`src/rtl/cpu_pkg.sv`:
```
// Shared types and constants for the processor boot path.
// The loader FSM state encoding lives here so that status decoders can reuse it.
package cpu_pkg;

    localparam int INSTR_W        = 32;
    localparam int BYTES_PER_WORD = 4;
    localparam int LANE_W         = $clog2(BYTES_PER_WORD);

    typedef enum logic [1:0] {
        ST_IDLE  = 2'd0,
        ST_LOAD  = 2'd1,
        ST_DONE  = 2'd2,
        ST_ERROR = 2'd3
    } loader_state_t;

endpackage

```
`src/rtl/imem_loader_byte_packer.sv`:
```
// Little-endian byte-to-word assembler: a lane counter plus one byte register per lane.
// word_o bypasses the incoming byte, so the word is complete in the same cycle its last lane arrives.
module byte_packer
    import cpu_pkg::*;
(
    input  logic               clk,
    input  logic               reset,
    input  logic               clear_i,
    input  logic               accept_i,
    input  logic [7:0]         data_i,
    output logic [INSTR_W-1:0] word_o,
    output logic               word_done_o
);

    logic [LANE_W-1:0] lane_q;

    always_ff @(posedge clk) begin
        if (reset || clear_i) begin
            lane_q <= '0;
        end else if (accept_i) begin
            lane_q <= lane_q + 1'b1;
        end
    end

    for (genvar gi = 0; gi < BYTES_PER_WORD; gi++) begin : g_lane
        logic [7:0] byte_q;
        logic       hit;

        assign hit = accept_i && (lane_q == LANE_W'(gi));

        always_ff @(posedge clk) begin
            if (reset) begin
                byte_q <= '0;
            end else if (hit) begin
                byte_q <= data_i;
            end
        end

        assign word_o[8*gi +: 8] = hit ? data_i : byte_q;
    end

    assign word_done_o = accept_i && (lane_q == LANE_W'(BYTES_PER_WORD - 1));

endmodule

```
`src/rtl/imem_loader.sv`:
```
// Boot loader: streams bytes into instruction memory word by word and holds the core
// in reset until a complete, well-formed image has been written.
module imem_loader
    import cpu_pkg::*;
#(
    parameter int ADDR_W = 8,
    parameter int DEPTH  = 256
) (
    input  logic               clk,
    input  logic               reset,
    input  logic               start,
    input  logic               s_valid,
    output logic               s_ready,
    input  logic [7:0]         s_data,
    input  logic               s_last,
    output logic               imem_wr_en,
    output logic [ADDR_W-1:0]  imem_wr_addr,
    output logic [INSTR_W-1:0] imem_wr_data,
    output logic               cpu_hold,
    output logic               done,
    output logic               err,
    output logic [ADDR_W:0]    words_loaded
);

    localparam logic [ADDR_W-1:0] LAST_ADDR = ADDR_W'(DEPTH - 1);

    loader_state_t      state_q, state_d;
    logic [ADDR_W-1:0]  waddr_q, waddr_d;
    logic [ADDR_W:0]    words_q, words_d;
    logic               wr_en_q, wr_en_d;
    logic [ADDR_W-1:0]  wr_addr_q, wr_addr_d;
    logic [INSTR_W-1:0] wr_data_q, wr_data_d;
    logic               hold_q, hold_d;
    logic               done_q, done_d;
    logic               err_q, err_d;

    logic               clear;
    logic               accept;
    logic               word_done;
    logic [INSTR_W-1:0] word;

    assign s_ready = (state_q == ST_LOAD);
    assign accept  = s_valid && s_ready;

    byte_packer u_packer (
        .clk         (clk),
        .reset       (reset),
        .clear_i     (clear),
        .accept_i    (accept),
        .data_i      (s_data),
        .word_o      (word),
        .word_done_o (word_done)
    );

    always_comb begin
        state_d = state_q;
        clear   = 1'b0;
        unique case (state_q)
            ST_IDLE, ST_DONE, ST_ERROR: begin
                if (start) begin
                    state_d = ST_LOAD;
                    clear   = 1'b1;
                end
            end
            ST_LOAD: begin
                if (word_done) begin
                    if (s_last) begin
                        state_d = ST_DONE;
                    end else if (waddr_q == LAST_ADDR) begin
                        state_d = ST_ERROR;
                    end
                end else if (accept && s_last) begin
                    state_d = ST_ERROR;
                end
            end
            default: state_d = ST_IDLE;
        endcase
    end

    always_comb begin
        waddr_d   = waddr_q;
        words_d   = words_q;
        wr_en_d   = word_done;
        wr_addr_d = wr_addr_q;
        wr_data_d = wr_data_q;
        if (clear) begin
            waddr_d = '0;
            words_d = '0;
        end
        if (word_done) begin
            wr_addr_d = waddr_q;
            wr_data_d = word;
            waddr_d   = waddr_q + 1'b1;
            words_d   = words_q + 1'b1;
        end
        done_d = (state_d == ST_DONE);
        err_d  = (state_d == ST_ERROR);
        // Release the core only after a full cycle in DONE, so the last write lands first.
        hold_d = !((state_q == ST_DONE) && (state_d == ST_DONE));
    end

    always_ff @(posedge clk) begin
        if (reset) begin
            state_q   <= ST_IDLE;
            waddr_q   <= '0;
            words_q   <= '0;
            wr_en_q   <= 1'b0;
            wr_addr_q <= '0;
            wr_data_q <= '0;
            hold_q    <= 1'b1;
            done_q    <= 1'b0;
            err_q     <= 1'b0;
        end else begin
            state_q   <= state_d;
            waddr_q   <= waddr_d;
            words_q   <= words_d;
            wr_en_q   <= wr_en_d;
            wr_addr_q <= wr_addr_d;
            wr_data_q <= wr_data_d;
            hold_q    <= hold_d;
            done_q    <= done_d;
            err_q     <= err_d;
        end
    end

    assign imem_wr_en   = wr_en_q;
    assign imem_wr_addr = wr_addr_q;
    assign imem_wr_data = wr_data_q;
    assign cpu_hold     = hold_q;
    assign done         = done_q;
    assign err          = err_q;
    assign words_loaded = words_q;

endmodule

```
`config.mk`:
```
export PLATFORM = asap7
export DESIGN_NAME = imem_loader
export DESIGN_NICKNAME = d
export VERILOG_FILES = /design/src/rtl/cpu_pkg.sv /design/src/rtl/imem_loader_byte_packer.sv /design/src/rtl/imem_loader.sv
export SDC_FILE = /design/constraint.sdc
export NUM_CORES = 1
export LEC_CHECK = 0
export ABC_CLOCK_PERIOD_IN_PS = 360
export BUFFER_PORTS_ARGS = -buffer_cell BUFx4_ASAP7_75t_R
export CAP_MARGIN = 25
export CELL_PAD_IN_SITES_DETAIL_PLACEMENT = 0
export CELL_PAD_IN_SITES_GLOBAL_PLACEMENT = 2
export CORE_MARGIN = 2
export CORE_UTILIZATION = 38
export CORNER = BC
export DETAILED_ROUTE_END_ITERATION = 7
export PLACE_DENSITY = 0.9
export SYNTH_ARGS = -nofsm -noshare
export SYNTH_HDL_FRONTEND = slang
export SYNTH_HIERARCHICAL = 1
export SYNTH_MINIMUM_KEEP_SIZE = 0
export SYNTH_SLANG_ARGS = --single-unit
export TNS_END_PERCENT = 100
```
`constraint.sdc`:
```
# times in ps, capacitances in fF
create_clock -name clk -period 360 [get_ports clk]
set_clock_uncertainty 15 [all_clocks]
set_input_delay 18 -clock clk [delete_from_list [all_inputs] [get_ports clk]]
set_output_delay 18 -clock clk [all_outputs]
set_load 2 [all_outputs]
```
==> flow_metrics.tcl, run 1 <==
set metrics [dict create \
    hpwl_um 948 \
    postSynthAreaPerCell_um2 0.127 \
    p_seq_share_pct 53.9 \
    holdWs_ps 3.09 \
    cts_tree "built" \
    area_growth_syn_to_layout_pct 16.0 \
    slew_viol_final 0 \
    avgRoutedWirePerCell_um 1.91 \
    period_share_pct 83.1 \
    clock_latency_ps 50 \
    final_util_pct 45.0 \
    clk_path_buf_depth 2 \
    final_antenna_net_count 0 \
    required_ps 384 \
    dr_wl_m4_um 90 \
    placed_cell_area_um2 72.7 \
    wirelength_m2_um 552 \
    fmax_ghz 3.34 \
    coreArea_um2 169 \
    htree_levels 3 \
    post-route-min-period_ps 299 \
    finalSetupTns_ps 0 \
    synth.net_count 532 \
    dr.pass1.iters 3 \
    p_int_mw 0.584 \
    grt_pass1_wl_um 2080 \
    die_h_um 17.2 \
    p_sw_share_pct 23.0 \
    worst_slew_pin_slew_ps 147 \
    worst_slack_ps 61.0 \
    ys_ff_latch 97 \
    fin_cells 680 \
    status "finished clean" \
    syn_area_um2 65.7 \
    grt_usage_pct 5.36 \
    combPwrFrac_pct 5.9 \
    cts_resized 0 \
    overflow 0 \
    hold_violations 0 \
    hp-class "primary input to flop" \
    endpoint_kind "flop" \
    drt-total-wl_um 1300 \
    place_inst 651 \
    fp.dieW_um 17.2 \
    grt_max_degree 36 \
    yosysUniqueCellTypes 34 \
    power.leakage_nw 52.3 \
    final_area_um2 76.2 \
    cts_sinks 97 \
    antenna-diode-count 0 \
    cts-root-buf "BUFx4" \
    grt_pass1_vias 4184 \
    critical_path_arrival_ps 323 \
    final_net_count 593 \
    yosys_most_used_dff "DFFHQNx1" \
    p_per_area_nw_per_um2 9940 \
    total_power_mw 0.758 \
    critPathKind "flop to flop" \
    startpoint_type "flop" \
    path_clk_slew_ps 23 \
    cts_buffers 9 \
    start_util_pct 38.8 \
    maxCapViolCount 0 \
    m3_length_um 620 \
    p_switching_mw 0.174 \
    rows 48 \
    port_buffers 66 \
    syn_inst 519 \
    fillers 881 \
    multi_input_area_um2 30.4 \
    slew_headroom_pct 54.0 \
    drcViolationCount 0 \
    dp_slack_ps 68.9 \
    register_area_um2 28.3 \
    drive_above_1_share_pct 41.6 \
    critical_path.max_fanout 30 \
    dieArea_um2 294 \
    seq_area_frac_synth_pct 43.0 \
    dr.first_iter.drc_count 155 \
    gp_congestion 0.550 \
    peakVddDrop_mv 2.65 \
    synth_warnings 33 \
    drt-vias-per-instance 6.78 \
    async_flop_share_pct 0 \
    rsz0062_at_grt "no" \
    setup_viol 0 \
    vias 4613 \
    postCtsSetupBuffers 0 \
    p_clk_share_pct 40.2 \
    ios 67 \
]
==> synth_stat cells (2+ instances only) <==
cell type | n | area [um2]
AND3x1 | 4 | 0.350
INVx1 | 87 | 3.81
AO21x1 | 13 | 1.14
AND3x4 | 2 | 0.408
OR3x1 | 19 | 1.66
AO21x2 | 11 | 1.12
OA211x2 | 60 | 7.00
NOR3x1 | 3 | 0.481
DFFHQNx1 | 97 | 28.3
INVx2 | 3 | 0.175
BUFx6f | 5 | 0.729
XOR2x2 | 2 | 0.321
AOI211x1 | 2 | 0.350
BUFx3 | 6 | 0.525
NAND2x1 | 46 | 4.02
OR5x1 | 2 | 0.233
OA21x2 | 30 | 3.06
OR4x1 | 11 | 1.12
AND4x1 | 9 | 0.919
BUFx2 | 25 | 1.82
AND2x2 | 16 | 1.40
OAI21x1 | 5 | 0.583
AO32x1 | 4 | 0.467
AND5x1 | 8 | 0.933
AOI21x1 | 5 | 0.583
OR2x2 | 12 | 1.05
NOR2x1 | 25 | 2.19
==> sequential cells by signal, summed over array words and instances (netlist names) <==
register / cells
cpu_hold: 1
done: 1
err: 1
imem_wr_addr: 8
imem_wr_data: 32
imem_wr_en: 1
state_q: 2
u_packer/g_lane.byte_q: 32
u_packer/lane_q: 2
waddr_q: 8
words_loaded: 9
==> metal layers <==
metal | GRT usage [%] | up-vias | part of all wire [%]
M6 | 0 | 0 | 0
M4 | 1.74 | 45 | 6.9
M5 | 1.73 | 0 | 2.8
M7 | 0 | - | 0
M2 | 12.2 | 2494 | 42
M1 | - | 1863 | -
M3 | 10.4 | 211 | 48
==> path summary, 6_finish.rpt <==
path	from	end	slack (ps)	depth (start not counted)
worst max-delay path	u_packer/lane_q[0]$_SDFFE_PP0P_	words_loaded[8]$_SDFFE_PP0P_	61	6
worst min-delay path	reset	u_packer/g_lane[1].byte_q[5]$_SDFF_PP0_	3	4
worst max register to register	u_packer/lane_q[0]$_SDFFE_PP0P_	words_loaded[8]$_SDFFE_PP0P_	61	6
worst min register to register	words_loaded[8]$_SDFFE_PP0P_	words_loaded[8]$_SDFFE_PP0P_	31	2
==> what timing repair did <==
item	in CTS	in global routing
hold buffers	13	1
setup endpoints to repair	0	0
endpoints found under the hold margin	32	1
==> cells in the final DEF (no fill, tap or decap), drive strengths merged, types with 2 or more instances in the layout <==
cell type / n
OAI21: 5
OA211: 60
AND4: 9
OR3: 20
XOR2: 2
AO32: 4
AND3: 6
AND5: 8
NOR3: 3
OR4: 11
OA21: 30
BUF: 98
AO21: 24
INV: 92
AND2: 16
OR5: 3
DFFHQN: 97
OR2: 12
NAND2: 47
AOI211: 2
NOR2: 26
AOI21: 5
==> final cells by class <==
class / count / area share [%]
clock buffer: 12 / 2.66
clock inverter: 3 / 0.650
inverter: 90 / 5.22
multi-input combinational: 296 / 39.8
sequential: 97 / 37.1
tap: 96 / 3.67
timing repair buffer: 86 / 10.9
==> worst max-delay path, cell delays in order, from the launching register on <==
cell and delay, ps:
DFFHQNx1 70, INVx2 39, AND3x4 38, INVx2 21, OR5x1 43, OR5x1 38
OAI21x1 7
==> power groups by stage <==
stage | Clock [mW] | Combinational [mW] | Sequential [mW]
floorplan | 0 | 0.0327 | 0.425
global placement | 0 | 0.0407 | 0.426
detailed placement | 0 | 0.0409 | 0.426
CTS | 0.308 | 0.0443 | 0.409
global route | 0.320 | 0.0465 | 0.409
finish | 0.305 | 0.0444 | 0.409
==> logic make-up after synthesis <==
family                 Yosys count  share of synthesized area (%)
XOR/XNOR                         3                          0.732
buffers and inverters          126                           10.7
AO/OA/AOI/OAI                  132                           22.2
flip-flops                      97                           43.0
AND/OR/NAND/NOR                161                           23.3
Power figures use the tool's default switching activity.
==> run 2, diff against run 1 <==
--- a/config.mk
+++ b/config.mk
@@ -5,7 +5,7 @@
 export SDC_FILE = /design/constraint.sdc
 export NUM_CORES = 1
 export LEC_CHECK = 0
-export ABC_CLOCK_PERIOD_IN_PS = 360
+export ABC_CLOCK_PERIOD_IN_PS = 291
 export BUFFER_PORTS_ARGS = -buffer_cell BUFx4_ASAP7_75t_R
 export CAP_MARGIN = 25
 export CELL_PAD_IN_SITES_DETAIL_PLACEMENT = 0
==> constraint.sdc (replaced) <==
# times in ps, capacitances in fF
create_clock -name clk -period 291 [get_ports clk]
set_clock_uncertainty 15 [all_clocks]
set_input_delay 14.55 -clock clk [delete_from_list [all_inputs] [get_ports clk]]
set_output_delay 14.55 -clock clk [all_outputs]
set_load 2 [all_outputs]
==> flow_metrics.tcl, run 2 (synthesized netlist as in run 1, its figures left out) <==
set metrics [dict create \
    dr.pass1.iters 3 \
    period_share_pct 90.7 \
    layout_commonest_cell "DFFHQNx1" \
    final_net_count 605 \
    holdWs_ps 5.61 \
    rows 48 \
    critical_path_arrival_ps 297 \
    path_clk_slew_ps 20 \
    hp-class "primary input to flop" \
    power.leakage_nw 52.7 \
    rsz0062_at_grt "no" \
    port_buffers 66 \
    cts_buffers 9 \
    worst_slew_pin_slew_ps 154 \
    placed_cell_area_um2 72.9 \
    vias 4698 \
    grt_usage_pct 5.55 \
    setup_viol 0 \
    cpLargestDelayFamily "simple AND/OR/NAND/NOR gates" \
    clock_latency_ps 50 \
    required_ps 324 \
    fillers 903 \
    status "finished clean" \
    dieArea_um2 294 \
    antenna-diode-count 0 \
    p_per_area_nw_per_um2 11800 \
    hpwl_um 927 \
    maxCapViolCount 0 \
    drcViolationCount 0 \
    avgRoutedWirePerCell_um 1.95 \
    final_util_pct 45.3 \
    cp_cell_sequence "INVx1 -> AND3x1 -> BUFx3 -> INVx2 -> OR3x2 -> AO21x2 -> OA211x2" \
    htree_levels 3 \
    grt_max_degree 56 \
    fmax_ghz 3.79 \
    final_cell_mix "DFFHQNx1, INVx1, BUFx4" \
    start_util_pct 38.8 \
    fp.dieW_um 17.2 \
    peakVddDrop_mv 3.68 \
    grt_pass1_wl_um 2150 \
    critical_path.max_fanout 21 \
    endpoint_kind "flop" \
    path_buf_inv 3 \
    startpoint_type "flop" \
    cts_tree "built" \
    cp_slowest_cell "DFFHQNx1" \
    cts-root-buf "BUFx4" \
    post-route-min-period_ps 264 \
    slew_headroom_pct 51.8 \
    cts_sinks 97 \
    clk_path_buf_depth 2 \
    overflow 0 \
    final_area_um2 76.7 \
    drive_above_1_share_pct 42.9 \
    coreArea_um2 169 \
    drt-total-wl_um 1350 \
    slowest_delay_ps 48 \
    finalSetupTns_ps 0 \
    slew_viol_final 0 \
    die_h_um 17.2 \
    drt-vias-per-instance 6.78 \
    critPathKind "flop to flop" \
    grt_pass1_vias 4294 \
    area_growth_syn_to_layout_pct 16.8 \
    dr.first_iter.drc_count 121 \
    final_antenna_net_count 0 \
    gp_congestion 0.533 \
    total_power_mw 0.907 \
    hold_violations 0 \
    ios 67 \
]
[run 2: cell types whose count changed in the layout (fill, tap and decap cells not counted), sizes merged]
cell and delta:
CKINVDC -1, BUF +14
[run 2: per-layer routing]
layer  vias to the layer above  GRT usage (%)  routed length (um)
M6                           0              0                   0
M5                           0           1.82                  42
M1                        1888              -                   -
M4                          46           1.69                  79
M3                         221           11.0                 645
M7                           -              0                   0
M2                        2543           12.4                 586
[run 2: per-stage QoR]
| stage | setup slack (ps) | instances |
|---|---|---|
| floorplan | 3.74 | 519 |
| global placement | 35.2 | 653 |
| detailed placement | 31.2 | 653 |
| CTS | 34.9 | 693 |
| global route | 23.0 | 693 |
| finish | 26.9 | 693 |
[run 2: layout make-up]
cell class	count	area (um2)	area share (%)
repair buffers	98	9.24	12.0
flip-flops and latches	97	28.3	36.9
multi-input cells	296	30.4	39.6
well taps	96	2.80	3.65
inverters	90	3.98	5.19
clock inverters	2	0.175	0.228
clock buffers	14	1.90	2.47
[run 2: path summary, 6_finish.rpt]
kind / start / endpoint / slack, ps / cells past startpoint
hold reg to reg: words_loaded[8]$_SDFFE_PP0P_ / words_loaded[8]$_SDFFE_PP0P_ / 31 / 2
setup / recovery: state_q[0]$_SDFF_PP0_ / imem_wr_data[13]$_SDFFE_PP0P_ / 27 / 7
setup reg to reg: state_q[0]$_SDFF_PP0_ / imem_wr_data[13]$_SDFFE_PP0P_ / 27 / 7
hold / removal: start / cpu_hold$_SDFF_PP1_ / 6 / 4
[run 2: timing repair]
| item | CTS | global route |
|---|---|---|
| resized for setup | 0 | 0 |
| hold buffers | 24 | 0 |
| setup buffers | 0 | 0 |
| hold endpoints to repair | 50 | 0 |
[run 2: report_power, final]
group	total [mW]	internal, mW	switching (mW)	leakage [nW]
logic	0.0605	0.0259	0.0346	35.0
registers	0.505	0.503	0.00196	15.9
clock network	0.342	0.168	0.174	1.72
[run 2: worst min-delay path: stages]
cell and delay (ps):
BUFx2 11, BUFx4 17, BUFx2 14, OR4x1 12
==> run 3, diff against run 2 <==
--- a/config.mk
+++ b/config.mk
@@ -15,6 +15,7 @@
 export CORNER = BC
 export DETAILED_ROUTE_END_ITERATION = 7
 export PLACE_DENSITY = 0.9
+export RECOVER_POWER = 100
 export SYNTH_ARGS = -nofsm -noshare
 export SYNTH_HDL_FRONTEND = slang
 export SYNTH_HIERARCHICAL = 1
==> flow_metrics.tcl, run 3 (synthesized netlist as in run 1, its figures left out) <==
set metrics [dict create \
    grt_pass1_vias 4294 \
    peakVddDrop_mv 3.67 \
    drcViolationCount 0 \
    overflow 0 \
    slew_viol_final 0 \
    hpwl_um 927 \
    dr.pass1.iters 4 \
    cts_hold_buffers 24 \
    setup_viol 0 \
    rsz0062_at_grt "no" \
    power.leakage_nw 52.4 \
    period_share_pct 92.6 \
    holdWs_ps 5.81 \
    fillers 908 \
    reg2reg_slack_ps 22 \
    cp_cell_sequence "INVx1 -> AND3x1 -> AND3x1 -> INVx1 -> BUFx2 -> NAND2x1 -> OA211x2" \
    final_net_count 605 \
    post-route-min-period_ps 269 \
    path_clk_slew_ps 20 \
    maxCapViolCount 0 \
    die_h_um 17.2 \
    use_m3_pct 11.0 \
    endpoint_kind "flop" \
    htree_levels 3 \
    placed_cell_area_um2 72.9 \
    use_m2_pct 12.4 \
    avgRoutedWirePerCell_um 1.94 \
    hp-class "primary input to flop" \
    fp.dieW_um 17.2 \
    required_ps 317 \
    final_antenna_net_count 0 \
    cts_resized 0 \
    m3_length_um 646 \
    status "finished clean" \
    cts-root-buf "BUFx4" \
    drive_above_1_share_pct 42.4 \
    fmax_ghz 3.71 \
    coreArea_um2 169 \
    clock_latency_ps 50 \
    drt-total-wl_um 1350 \
    busiest_layer "M2" \
    final_area_um2 76.5 \
    dr_wl_m4_um 83 \
    hold_violations 0 \
    dr.first_iter.drc_count 140 \
    wirelength_m2_um 575 \
    critical_path_arrival_ps 295 \
    dieArea_um2 294 \
    critical_path.max_fanout 33 \
    grt_max_degree 56 \
    cts_sinks 97 \
    postCtsSetupBuffers 0 \
    final_cell_mix "DFFHQNx1, INVx1, BUFx4" \
    layout_commonest_cell "DFFHQNx1" \
    finalSetupTns_ps 0 \
    p_per_area_nw_per_um2 11800 \
    grt_pass1_wl_um 2150 \
    vias 4655 \
    area_growth_syn_to_layout_pct 16.5 \
    slowest_delay_ps 51 \
    startpoint_type "flop" \
    drt-vias-per-instance 6.72 \
    gp_congestion 0.533 \
    cts_buffers 9 \
    cts_tree "built" \
    critPathKind "flop to flop" \
    m4_usage_pct 1.69 \
    slew_headroom_pct 52.6 \
    cp_slowest_cell "BUFx2" \
    worst_slew_pin_slew_ps 152 \
    ios 67 \
    start_util_pct 38.8 \
    rows 48 \
    clk_path_buf_depth 2 \
    antenna-diode-count 0 \
    port_buffers 66 \
    grt_usage_pct 5.55 \
]
[run 3: critical path: cells and delay by family (launching register included)]
family	cells	cell delay, ps
AOI/OAI and AO/OA	1	21
DFF	1	48
buffers and inverters	3	93
and+or+nand+nor	3	74
[run 3: routing by layer]
metal	vias to the layer above	part of all wire [%]
M7	-	0
M2	2511	43
M5	0	3.1
M1	1888	-
M6	0	0
M4	49	6.2
M3	207	48
[run 3: area by class of cell]
type                    count  area, um2  share of cell area [%]
inverters                  90       3.97                    5.18
clock buffers              14       1.90                    2.48
clock inverters             2      0.175                   0.229
multi-input cells         296       30.2                    39.5
flip-flops and latches     97       28.3                    37.0
well taps                  96       2.80                    3.66
repair buffers             98       9.21                    12.0
[run 3: stage by stage]
step | std cells | setup WS, ps | util (%) | total power, mW
floorplan | 519 | 3.74 | - | 0.566
global placement | 653 | 35.2 | 43.1 | 0.577
detailed placement | 653 | 31.2 | 43.1 | 0.578
CTS | 693 | 34.9 | 45.3 | 0.912
global route | 693 | 12.0 | 45.2 | 0.929
finish | 693 | 21.7 | 45.2 | 0.906
[run 3: worst paths after layout]
kind,startpoint,end,depth (start not counted)
hold / removal,start,words_loaded[6]$_SDFFE_PP0P_,5
setup / recovery,state_q[0]$_SDFF_PP0_,imem_wr_data[7]$_SDFFE_PP0P_,7
hold reg to reg,words_loaded[8]$_SDFFE_PP0P_,words_loaded[8]$_SDFFE_PP0P_,2
setup reg to reg,state_q[0]$_SDFF_PP0_,imem_wr_data[7]$_SDFFE_PP0P_,7
[run 3: where the power goes]
group          internal (mW)  total (mW)  switching, mW
clock network          0.168       0.341          0.173
logic                 0.0259      0.0603         0.0344
registers              0.503       0.505        0.00196
